## src/rtl/indev_capture.sv

```systemverilog
// Input-device capture: synchronises in_data, queues accepted changes in a FIFO, raises IRQ while data is queued.
// Optional debounce filter enabled by defining INDEV_DEBOUNCE_EN.
module indev_capture #(
  parameter int DEPTH    = 4,
  parameter int DEBOUNCE = 16
) (
  input  logic        clk,
  input  logic        reset,
  input  logic [31:0] in_data,
  input  logic [3:2]  ADD_I,
  input  logic        WE_I,
  input  logic [31:0] DAT_I,
  output logic [31:0] DAT_O,
  output logic        IRQ
);
  localparam int AW = $clog2(DEPTH);
  localparam int CW = AW + 1;
  localparam logic [CW-1:0] FULL = CW'(DEPTH);

  logic [31:0]   s1, s2, cur;
  logic [31:0]   mem [DEPTH];
  logic [AW-1:0] rd_ptr, wr_ptr;
  logic [CW-1:0] count;
  logic          ie, ovf;
  logic          accept, wr_ctrl, flush, pop, full, store;
  logic          unused_bits;

`ifdef INDEV_DEBOUNCE_EN
  localparam int DW = $clog2(DEBOUNCE) + 1;
  logic [DW-1:0] dcnt;
  logic          stable;

  // s2 is stable on an edge where it reloads the value it already holds
  assign stable = (s1 == s2);
  assign accept = stable && (s2 != cur) && (dcnt == DW'(DEBOUNCE - 1));

  always_ff @(posedge clk) begin
    if (reset || !stable || accept || (s2 == cur)) dcnt <= '0;
    else                                           dcnt <= dcnt + DW'(1);
  end

  assign unused_bits = ^DAT_I[31:2];
`else
  assign accept      = (s2 != cur);
  assign unused_bits = ^{DAT_I[31:2], 32'(DEBOUNCE)};
`endif

  assign wr_ctrl = WE_I && (ADD_I == 2'd1);
  assign flush   = wr_ctrl && DAT_I[1];
  assign pop     = WE_I && (ADD_I == 2'd2) && (count != '0);
  assign full    = (count == FULL);
  // A pop on the same edge frees the slot, so a full FIFO still accepts
  assign store   = accept && (!full || pop);

  always_ff @(posedge clk) begin
    if (reset) begin
      s1     <= '0;
      s2     <= '0;
      cur    <= '0;
      rd_ptr <= '0;
      wr_ptr <= '0;
      count  <= '0;
      ie     <= 1'b0;
      ovf    <= 1'b0;
    end else begin
      s1 <= in_data;
      s2 <= s1;
      if (accept)  cur <= s2;
      if (wr_ctrl) ie  <= DAT_I[0];
      if (flush) begin
        rd_ptr <= '0;
        wr_ptr <= '0;
        count  <= '0;
        ovf    <= 1'b0;
      end else begin
        if (pop)             rd_ptr <= rd_ptr + AW'(1);
        if (store)           wr_ptr <= wr_ptr + AW'(1);
        if (accept && !store) ovf   <= 1'b1;
        count <= count + CW'(store) - CW'(pop);
      end
    end
  end

  always_ff @(posedge clk) begin
    if (!reset && !flush && store) mem[wr_ptr] <= s2;
  end

  always_comb begin
    DAT_O = '0;
    case (ADD_I)
      2'd0: DAT_O = cur;
      2'd1: DAT_O[0] = ie;
      2'd2: if (count != '0) DAT_O = mem[rd_ptr];
      2'd3: begin
        DAT_O[0]       = (count != '0);
        DAT_O[1]       = ovf;
        DAT_O[8 +: CW] = count;
      end
      default: DAT_O = '0;
    endcase
  end

  assign IRQ = ie && (count != '0);
endmodule
```

## config.mk

```make
export PLATFORM = ihp-sg13g2
export DESIGN_NAME = indev_capture
export DESIGN_NICKNAME = d
export VERILOG_FILES = /design/src/rtl/indev_capture.sv
export SDC_FILE = /design/constraint.sdc
export NUM_CORES = 1
export LEC_CHECK = 0
export BUFFER_PORTS_ARGS = -buffer_cell sg13g2_buf_4
export CORE_MARGIN = 20
export CORE_UTILIZATION = 55
export DETAILED_ROUTE_END_ITERATION = 7
export MAX_ROUTING_LAYER = Metal4
export PLACE_DENSITY = 0.87
export SETUP_SLACK_MARGIN = 0.5
export SYNTH_ARGS = -nofsm -noshare
export SYNTH_HDL_FRONTEND = slang
export SYNTH_SLANG_ARGS = --single-unit
```

## constraint.sdc

```tcl
create_clock -name clk -period 4.15 [get_ports clk]
set_input_delay 0.83 -clock clk [delete_from_list [all_inputs] [get_ports clk]]
set_output_delay 0.83 -clock clk [all_outputs]
set_load 0.01 [all_outputs]
```

==> metrics.md, run 1 <==
| Metric | Value |
|---|---|
| Gpl congestion | 0.635 |
| Detailed Route WL | 29.3 mm |
| Detailed Place HPWL | 21.6 mm |
| Grt total ovfl | 0 |
| Critical path data required time | 3.32 ns |
| Metal4 WL post-DR | 797 um |
| P_leak | 796 nW |
| Routed wl Metal3 | 12.1 mm |
| Top FF cell, synth | dfrbpq_1 |
| CTS resizes | 0 |
| Wire per inst | 27.3 um |
| Initial antenna violation count | 0 |
| Vias per cell | 5.46 |
| VDD IR max | 3.63 mV |
| Die W | 224 um |
| Hold Fails Final Rpt | 0 |
| Max-cap violations | 0 |
| Htree depth | 3 |
| Via Count | 5,845 |
| Compound-Gate Fraction of Synth Area | 2.82% |
| Fillers | 1,335 |
| Register area | 11,500 sq um |
| Post-placement worst setup slack | 1.20 ns |
| Status | finished clean |
| Max Freq | 339 MHz |
| # rows | 47 |
| Share of cells above drive strength 1 | 11.4% |
| CTS clk-pin slew, worst paths | 0.02 ns |
| Unrepaired setup endpoints after global routing | false |
| Clk root buf | buf_8 |
| Worst Path Arrival | 2.12 ns |
| Crit start category | input port |
| Largest net degree at the start of global routing | 9 |
| CTS Buf Count | 39 |
| Syn-to-layout area delta | 21.8% |
| Later-pin clock latency in the skew report | 0.29 ns |
| Fin crit share | 71.0% |
| Synth warnings | 1 |
| Largest family of logic cells by synthesized area | multiplexers |
| Hold Slack | 0.252 ns |
| Setup ws final | 1.20 ns |
| Register area share after synthesis | 62.1% |
| Initial drt markers | 262 |
| Tap cells | 0 |
| Cells after DPL | 1,028 |
| Seq cells post-synth | 235 |
| Layout Cells excl Fill | 1,070 |
| N_diodes | 0 |
| Final setup viols | 0 |
| Power Density | 263 nW/um^2 |
| I/O Pins | 102 |
| Metal2 WL | 16.4 mm |
| Hold buffers post-CTS | 0 |
| Worst rel slew slack | 80.2% |
| Area of the multi-input gates | 5990 sq um |
| Mux share of post-synthesis cell area | 19.3% |
| Core Area | 32,600 sq um |
| Post-Synthesis Cells | 716 |
| CTS tree | built |
| CTS Buffer Depth | 3 |
| Cell variety after synth | 32 |
| Max-fanout violation count | 0 |
| Nets@finish | 1,138 |
| Final Util | 69.3% |
| Top Metal Used | Metal4 |
| Die height | 224 um |
| Mean Syn Cell Area | 25.9 sq um |
| Final setup TNS | 0 ns |
| GRT Total Usage | 10.8% |
| Highest-count cells in the layout ignoring fill and taps | dfrbpq_1 (235), tiehi (235), mux2_1 (128) |
| Post-DRT Antenna Nets | 0 |
| Max Slew Vio Count | 0 |
| Hold/Removal Path Class | reg2reg |
| Slew @ Worst Pin | 0.497 ns |
| Period minus WS final | 2.95 ns |
| Setup Fix Bufs, Post-CTS | 0 |
| Starting Density | 56.9% |
| Port-buffer cells | 71 |
| Simple-Gate Fraction of Synth Area | 7.45% |
| Critical path class | in2out |
| Worst Path Max Fanout | 7 |
| CP Capture Type | primary output |
| DRC | 0 |
| Synthesized cell area | 18,500 sq um |
| Clock sink count | 235 |
| Die ar. | 50,000 sq um |
| TritonRoute pass-1 iters | 4 |
| Vias in the first global route | 6,295 |
| XOR/XNOR Fraction of Synth Area | 2.74% |
| First-pass GRT wire length | 45.8 mm |
| Post-Route Skew | 0.00725 ns |
-- through the flow --
step                      area (sq um)  power [mW]
after floorplan                  20200        3.89
after global placement           20900        3.97
after detailed placement         20900        3.99
after CTS                        22600        5.95
after global routing             22600        6.08
final                            22600        5.93
-- cell usage after synthesis (7+ instances only) --
cell type	count	area share [%]
inv_1	39	1.1
dfrbpq_1	235	62
buf_1	22	0.86
nor2b_1	97	4.7
nor2_1	10	0.39
buf_8	13	1.7
mux4_1	32	6.6
a22oi_1	35	2.0
nand2_1	7	0.27
xnor2_1	33	2.6
nand4_1	13	0.76
mux2_1	128	13
-- registers in the layout, indices dropped and copies added, names as in the netlist, named ones only --
name    flops
s1         32
s2         32
mem       128
ie          1
cur        32
count       3
wr_ptr      2
rd_ptr      2
ovf         1
-- cells by family (layout without fill, tap and decap cells) --
group	after synthesis	after routing
AO/OA/AOI/OAI	49	49
XOR/XNOR	35	35
buffers and inverters	87	207
flip-flops	235	235
multiplexers	162	162
other	1	235
AND/OR/NAND/NOR	147	147
-- critical path: stages --
cell     delay [ns]
buf_4          0.08
inv_1          0.07
nor3_1         0.34
buf_1          0.25
buf_1          0.22
a22oi_1        0.16
inv_1          0.06
buf_4          0.10
-- routing by layer --
| layer | global-route usage [%] | up-vias |
|---|---|---|
| Metal2 | 20.6 | 2548 |
| Metal1 | - | 3188 |
| Metal3 | 11.6 | 109 |
| Metal5 | - | - |
| Metal4 | 0.139 | 0 |
-- path summary, 6_finish.rpt --
check	endpoint	slack, ns	start	cells past startpoint
setup / recovery	DAT_O[29]	1.20	ADD_I[3]	8
setup reg to reg	mem[0][18]	1.75	s2[18]	9
hold reg to reg	s2[26]	0.25	s1[26]	1
hold / removal	s2[26]	0.25	s1[26]	1
-- cell type report --
| class | instances | share of cell area, % |
|---|---|---|
| Clock buffer | 42 | 7.57 |
| Inverter | 39 | 0.941 |
| Multi-Input combinational cell | 393 | 26.6 |
| Sequential cell | 235 | 51.0 |
| Tie cell | 235 | 7.56 |
| Timing Repair Buffer | 126 | 6.35 |
-- power by group --
part | internal, mW | switching (mW) | total, mW
clock network | 1.31 | 0.643 | 1.95
logic | 0.269 | 0.166 | 0.435
registers | 3.43 | 0.106 | 3.54
Note: power is estimated with default switching activity, not from simulation.
==> inputs of run 2 (changes only) <==
--- a/config.mk
+++ b/config.mk
@@ -5,9 +5,10 @@
 export SDC_FILE = /design/constraint.sdc
 export NUM_CORES = 1
 export LEC_CHECK = 0
+export ABC_AREA = 1
 export BUFFER_PORTS_ARGS = -buffer_cell sg13g2_buf_4
 export CORE_MARGIN = 20
-export CORE_UTILIZATION = 55
+export CORE_UTILIZATION = 53
 export DETAILED_ROUTE_END_ITERATION = 7
 export MAX_ROUTING_LAYER = Metal4
 export PLACE_DENSITY = 0.87
==> constraint.sdc (replaced) <==
create_clock -name clk -period 2.6 [get_ports clk]
set_input_delay 0.52 -clock clk [delete_from_list [all_inputs] [get_ports clk]]
set_output_delay 0.52 -clock clk [all_outputs]
set_load 0.01 [all_outputs]
==> run 2 against run 1 <==
Critical path depth unchanged. Utilization is 2.4 points lower. Largest power group unchanged. Via count is 35% higher. Largest cell class unchanged.
==> metrics.md, run 2 <==
| Metric | Value |
|---|---|
| Die W | 229 um |
| Fillers | 1,571 |
| Cell variety after synth | 26 |
| Detailed Place HPWL | 25.1 mm |
| Register area | 11,500 sq um |
| Worst Path Max Fanout | 8 |
| Highest-count cells in the layout ignoring fill and taps | nand2_1 (253), tiehi (235), dfrbpq_1 (234) |
| VDD IR max | 12.3 mV |
| Nets@finish | 1,524 |
| Grt total ovfl | 0 |
| First-pass GRT wire length | 53.5 mm |
| Final setup TNS | 0 ns |
| Worst Path Arrival | 1.51 ns |
| Max-fanout violation count | 0 |
| Share of Yosys cell area claimed by the top area cell type | 61.0% |
| CP Capture Type | primary output |
| N_diodes | 0 |
| Wire per inst | 23.0 um |
| Unrepaired setup endpoints after global routing | true |
| Hold Fails Final Rpt | 0 |
| Hold Slack | 0.253 ns |
| Metal4 WL post-DR | 1.72 mm |
| Gate power share | 10.1% |
| Syn-to-layout area delta | 23.5% |
| Fin crit share | 78.2% |
| Most used cell, CP | buf_2 |
| Starting Density | 54.2% |
| Tap cells | 0 |
| Later-pin clock latency in the skew report | 0.29 ns |
| TritonRoute pass-1 iters | 4 |
| Synth warnings | 1 |
| Clock Power Share | 30.6% |
| Initial drt markers | 501 |
| Setup ws final | 0.567 ns |
| Core Area | 34,900 sq um |
| Crit start category | flip-flop |
| Die ar. | 52,300 sq um |
| WP buf/inv | 4 |
| Share of cells above drive strength 1 | 10.6% |
| Max FFs per register | 128 |
| Initial antenna violation count | 0 |
| Die height | 229 um |
| Max incr delay on CP | 0.25 ns |
| Detailed Route WL | 33.5 mm |
| Post-DRT Antenna Nets | 0 |
| Power Density | 439 nW/um^2 |
| Layout Cells excl Fill | 1,456 |
| Register share of total power | 59.3% |
| Max Slew Vio Count | 0 |
| Final instance area | 23,300 sq um |
| CTS Buffer Depth | 3 |
| Clk root buf | buf_8 |
| GRT Total Usage | 12.1% |
| CTS Buf Count | 39 |
| Via Count | 7,888 |
| Metal2 WL | 18.4 mm |
| Post-Synthesis Cells | 1,078 |
| Net switching power | 1.89 mW |
| DRC | 0 |
| Mean Syn Cell Area | 17.5 sq um |
| Htree depth | 3 |
| Largest net degree at the start of global routing | 9 |
| Period minus WS final | 2.03 ns |
| Sw Ratio | 18.5% |
| Synthesized cell area | 18,900 sq um |
| Placed Area | 21,500 sq um |
| Top cell type by total area after synthesis | dfrbpq_1 |
| Hold buffers post-CTS | 0 |
| Final setup viols | 0 |
| Gpl congestion | 0.609 |
| Biggest register | mem |
| CTS clk-pin slew, worst paths | 0.03 ns |
| Clock sink count | 235 |
| Final Util | 66.9% |
| Worst rel slew slack | 83.6% |
| Routed wl Metal3 | 13.4 mm |
| Post-placement worst setup slack | 0.411 ns |
| Most common cell in the synthesized netlist | nand2_1 |
| CTS tree | built |
| P_leak | 886 nW |
| Commonest cells post-synth | nand2_1 (253), dfrbpq_1 (235), o21ai_1 (160) |
| Hold/Removal Path Class | reg2reg |
| Largest cells by area after synthesis | dfrbpq_1 (61%), nand2_1 (9.7%), o21ai_1 (7.7%) |
| Register area share after synthesis | 61.0% |
| I/O Pins | 102 |
| Critical path data required time | 2.08 ns |
| Crit-path cells | buf_2, buf_1, buf_2, a21oi_1, a22oi_1, nand2_1, o21ai_1, buf_4 |
| Vias in the first global route | 8,083 |
| Most common cell after layout, fill and taps aside | nand2_1 |
| Slew @ Worst Pin | 0.411 ns |
| Top FF cell, synth | dfrbpq_1 |
| Post-Route Skew | 0.00602 ns |
| Design Power | 10.2 mW |
| CP max stage cell | dfrbpq_2 |
| Port-buffer cells | 71 |
| Vias per cell | 5.42 |
| Internal | 8.35 mW |
| Largest delay contributor family on the critical path | buffers and inverters |
| Cells after DPL | 1,413 |
| # rows | 49 |
| Status | finished clean |
| Max Freq | 492 MHz |
| Max-cap violations | 0 |
| Seq cells post-synth | 235 |
| Critical path class | reg2out |
| Area of the multi-input gates | 6040 sq um |
## run 2: logic make-up after synthesis
group                  count (synthesis)  synth area share (%)
buffers and inverters                147                  6.98
AND/OR/NAND/NOR                      394                  16.1
XOR/XNOR                              34                  2.61
other                                  1                0.0384
flip-flops                           235                  61.0
AO/OA/AOI/OAI                        267                  13.2
## run 2: area by class of cell
cell class,count,area share (%)
sequential,235,49.4
inverter,77,1.85
tie,235,7.32
clock buffer,42,7.33
multi-input combinational,695,25.9
timing repair buffer,172,8.19
## run 2: worst reg2reg max path, stage delays in order, from the launching register on
cell	delay (ns)
dfrbpq_1	0.25
nor2_2	0.07
a21oi_2	0.09
nand2_2	0.08
nor2_2	0.16
inv_2	0.07
nand2_2	0.05
inv_2	0.04
a21oi_2	0.09
and2_1	0.16
nand3_1	0.26
buf_1	0.21
buf_1	0.17
nand2_1	0.07
o21ai_1	0.06
## run 2: worst paths after layout
kind	startpoint	endpoint	slack [ns]	depth (start not counted)
worst min-delay path	s1[8]	s2[8]	0.25	1
worst max-delay path	flip-flop	DAT_O[21]	0.57	8
worst min register to register	s1[8]	s2[8]	0.25	1
worst max register to register	count[1]	mem[1][28]	0.65	14
## run 2: what timing repair did
action / in CTS / in global routing
setup buffers: 0 / 1
pin swaps: 0 / 1
setup endpoints to repair: 14 / 33
gates resized for setup: 9 / 15
## run 2: power groups by stage
stage | sequential, mW | clock, mW | combinational, mW
3_5_place_dp | 6.11 | 0 | 0.985
6_report | 6.07 | 3.13 | 1.03
3_3_place_gp | 6.08 | 0 | 0.934
5_1_grt | 6.12 | 3.27 | 1.17
4_1_cts | 6.07 | 3.15 | 1.01
2_1_floorplan | 6.02 | 0 | 0.781
## run 2: metal layers
metal / share of wire [%] / track usage [%]
Metal5: 0 / -
Metal3: 40 / 12.6
Metal2: 55 / 23.0
Metal4: 5.1 / 0.422
==> inputs of run 3 (changes only) <==
--- a/config.mk
+++ b/config.mk
@@ -5,10 +5,10 @@
 export SDC_FILE = /design/constraint.sdc
 export NUM_CORES = 1
 export LEC_CHECK = 0
-export ABC_AREA = 1
+export ABC_AREA = 0
 export BUFFER_PORTS_ARGS = -buffer_cell sg13g2_buf_4
 export CORE_MARGIN = 20
-export CORE_UTILIZATION = 53
+export CORE_UTILIZATION = 55
 export DETAILED_ROUTE_END_ITERATION = 7
 export MAX_ROUTING_LAYER = Metal4
 export PLACE_DENSITY = 0.87
==> constraint.sdc (replaced) <==
create_clock -name clk -period 1.9 [get_ports clk]
set_input_delay 0.38 -clock clk [delete_from_list [all_inputs] [get_ports clk]]
set_output_delay 0.38 -clock clk [all_outputs]
set_load 0.01 [all_outputs]
==> run 3 against run 2 <==
Combinational power grew 25%. Register-to-register slack worse by 0.54 ns. Flip-flop and latch count is the same. Global-route usage is 1.4 points higher. Clock-buffer cell count did not move. Utilization rose by 8.7 points. Non-clock buffer count up 28. Critical endpoint is now mem[0][11].
==> metrics.md, run 3 (synthesis results as in run 1) <==
| Metric | Value |
|---|---|
| Status | finished clean |
| Max-fanout violation count | 0 |
| Crit start category | flip-flop |
| Hold Slack | 0.233 ns |
| Crit path to | mem[0][11] |
| Clock sink count | 235 |
| Die height | 224 um |
| # rows | 47 |
| Metal4 WL post-DR | 2.35 mm |
| Worst rel slew slack | 89.2% |
| Largest delay contributor family on the critical path | simple AND/OR/NAND/NOR gates |
| Port-buffer cells | 71 |
| Period minus WS final | 1.79 ns |
| WP buf/inv | 4 |
| Post-DRT Antenna Nets | 0 |
| Biggest register | mem |
| Vias in the first global route | 7,003 |
| Max FFs per register | 128 |
| Max incr delay on CP | 0.25 ns |
| Largest net degree at the start of global routing | 9 |
| Worst Path Arrival | 1.96 ns |
| First-pass GRT wire length | 55.3 mm |
| R2R cell count | 10 |
| N_diodes | 0 |
| Vias per cell | 5.94 |
| CP Capture Type | flip-flop |
| Highest-count cells in the layout ignoring fill and taps | tiehi (235), dfrbpq_1 (221), mux2_1 (128) |
| WP depth | 10 |
| Reg2reg end | mem[0][11] |
| CTS Buf Count | 39 |
| Hold buffers post-CTS | 0 |
| Critical path class | reg2reg |
| Share of cells above drive strength 1 | 19.8% |
| Nets@finish | 1,212 |
| Via Count | 6,799 |
| Die ar. | 50,000 sq um |
| Routed wl Metal3 | 14.2 mm |
| Initial antenna violation count | 0 |
| Slew @ Worst Pin | 0.270 ns |
| Worst Path Max Fanout | 8 |
| Later-pin clock latency in the skew report | 0.30 ns |
| Max-cap violations | 0 |
| Final setup viols | 0 |
| Post-Route Skew | 0.0121 ns |
| Detailed Place HPWL | 22.5 mm |
| Final setup TNS | 0 ns |
| Starting Density | 56.9% |
| Crit-path cells | xnor2_1, nand4_1, nor4_2, buf_2, nand2_2, buf_2, nand4_1, buf_8, buf_16, mux2_1 |
| Metal2 WL | 21.8 mm |
| Initial drt markers | 338 |
| Power Density | 545 nW/um^2 |
| VDD IR max | 10.2 mV |
| CP max stage cell | dfrbpq_1 |
| Unrepaired setup endpoints after global routing | true |
| DRC | 0 |
| Tap cells | 0 |
| Final Util | 75.6% |
| Grt total ovfl | 0 |
| CTS clk-pin slew, worst paths | 0.03 ns |
| Syn-to-layout area delta | 32.8% |
| Fin crit share | 94.3% |
| Max Slew Vio Count | 0 |
| Hold Fails Final Rpt | 0 |
| Die W | 224 um |
| Wire per inst | 33.5 um |
| GRT Total Usage | 13.4% |
| Placed Area | 21,200 sq um |
| TritonRoute pass-1 iters | 5 |
| Most common cell after layout, fill and taps aside | tiehi |
| Max Freq | 558 MHz |
| Critical path data required time | 2.07 ns |
| Internal reg-to-reg setup slack | 0.11 ns |
| CTS tree | built |
| CP startpoint | s2[17] |
| Clk root buf | buf_8 |
| I/O Pins | 102 |
| Gpl congestion | 0.629 |
| Htree depth | 3 |
| Reg-to-reg startpoint | s2[17] |
| Final instance area | 24,600 sq um |
| P_leak | 752 nW |
| Detailed Route WL | 38.3 mm |
| Core Area | 32,600 sq um |
| CTS Buffer Depth | 3 |
| Hold/Removal Path Class | in2reg |
-- run 3: repair_timing --
item	CTS	global route
hold endpoints to repair	0	0
endpoints found under the setup margin	164	168
cloned	0	0
pin swaps	48	30
resized for setup	117	34
setup buffers	45	6
-- run 3: metrics by stage --
step	setup slack (ns)	total power, mW	instances
floorplan	0.452	8.53	950
global placement	-0.0476	8.71	1051
detailed placement	-0.0850	8.77	1051
CTS	0.224	13.3	1138
global route	0.00119	13.7	1144
finish	0.108	13.4	1144
-- run 3: cell type report --
class                   instances  area, sq um
flip-flops and latches        235        11500
fillers                      1083         7960
multi-input cells             393         6050
repair buffers                200         3390
clock buffers                  42         1710
tie cells                     235         1710
inverters                      39          232
-- run 3: report_power, final --
| group | total (mW) | internal, mW | switching (mW) |
|---|---|---|---|
| combinational | 1.29 | 0.806 | 0.481 |
| clock | 4.37 | 2.87 | 1.50 |
| sequential | 7.76 | 7.50 | 0.260 |
-- run 3: worst min-delay path by stage --
stage	start	to	slack, ns	cells after the start
after global placement	s1[30]	s2[30]	0.25	1
after floorplan	s1[0]	s2[0]	0.25	1
after detailed placement	s1[14]	s2[14]	0.25	1
after global routing	in_data[21]	s1[21]	0.20	2
after CTS	in_data[20]	s1[20]	0.22	2
final	in_data[23]	s1[23]	0.23	2
-- run 3: per-layer routing --
layer / share of wire, % / track usage, % / vias up
Metal4: 6.1 / 0.731 / 0
Metal1: - / - / 3334
Metal3: 37 / 12.8 / 328
Metal2: 57 / 26.9 / 3137
Metal5: 0 / - / -
-- run 3: worst reg2reg max path: stages, from the launching register on --
cell and delay [ns]:
dfrbpq_1 0.25, xnor2_1 0.23, nand4_1 0.22, nor4_2 0.15
buf_2 0.15, nand2_2 0.09, buf_2 0.09, nand4_1 0.06
buf_8 0.13, buf_16 0.10, mux2_1 0.18
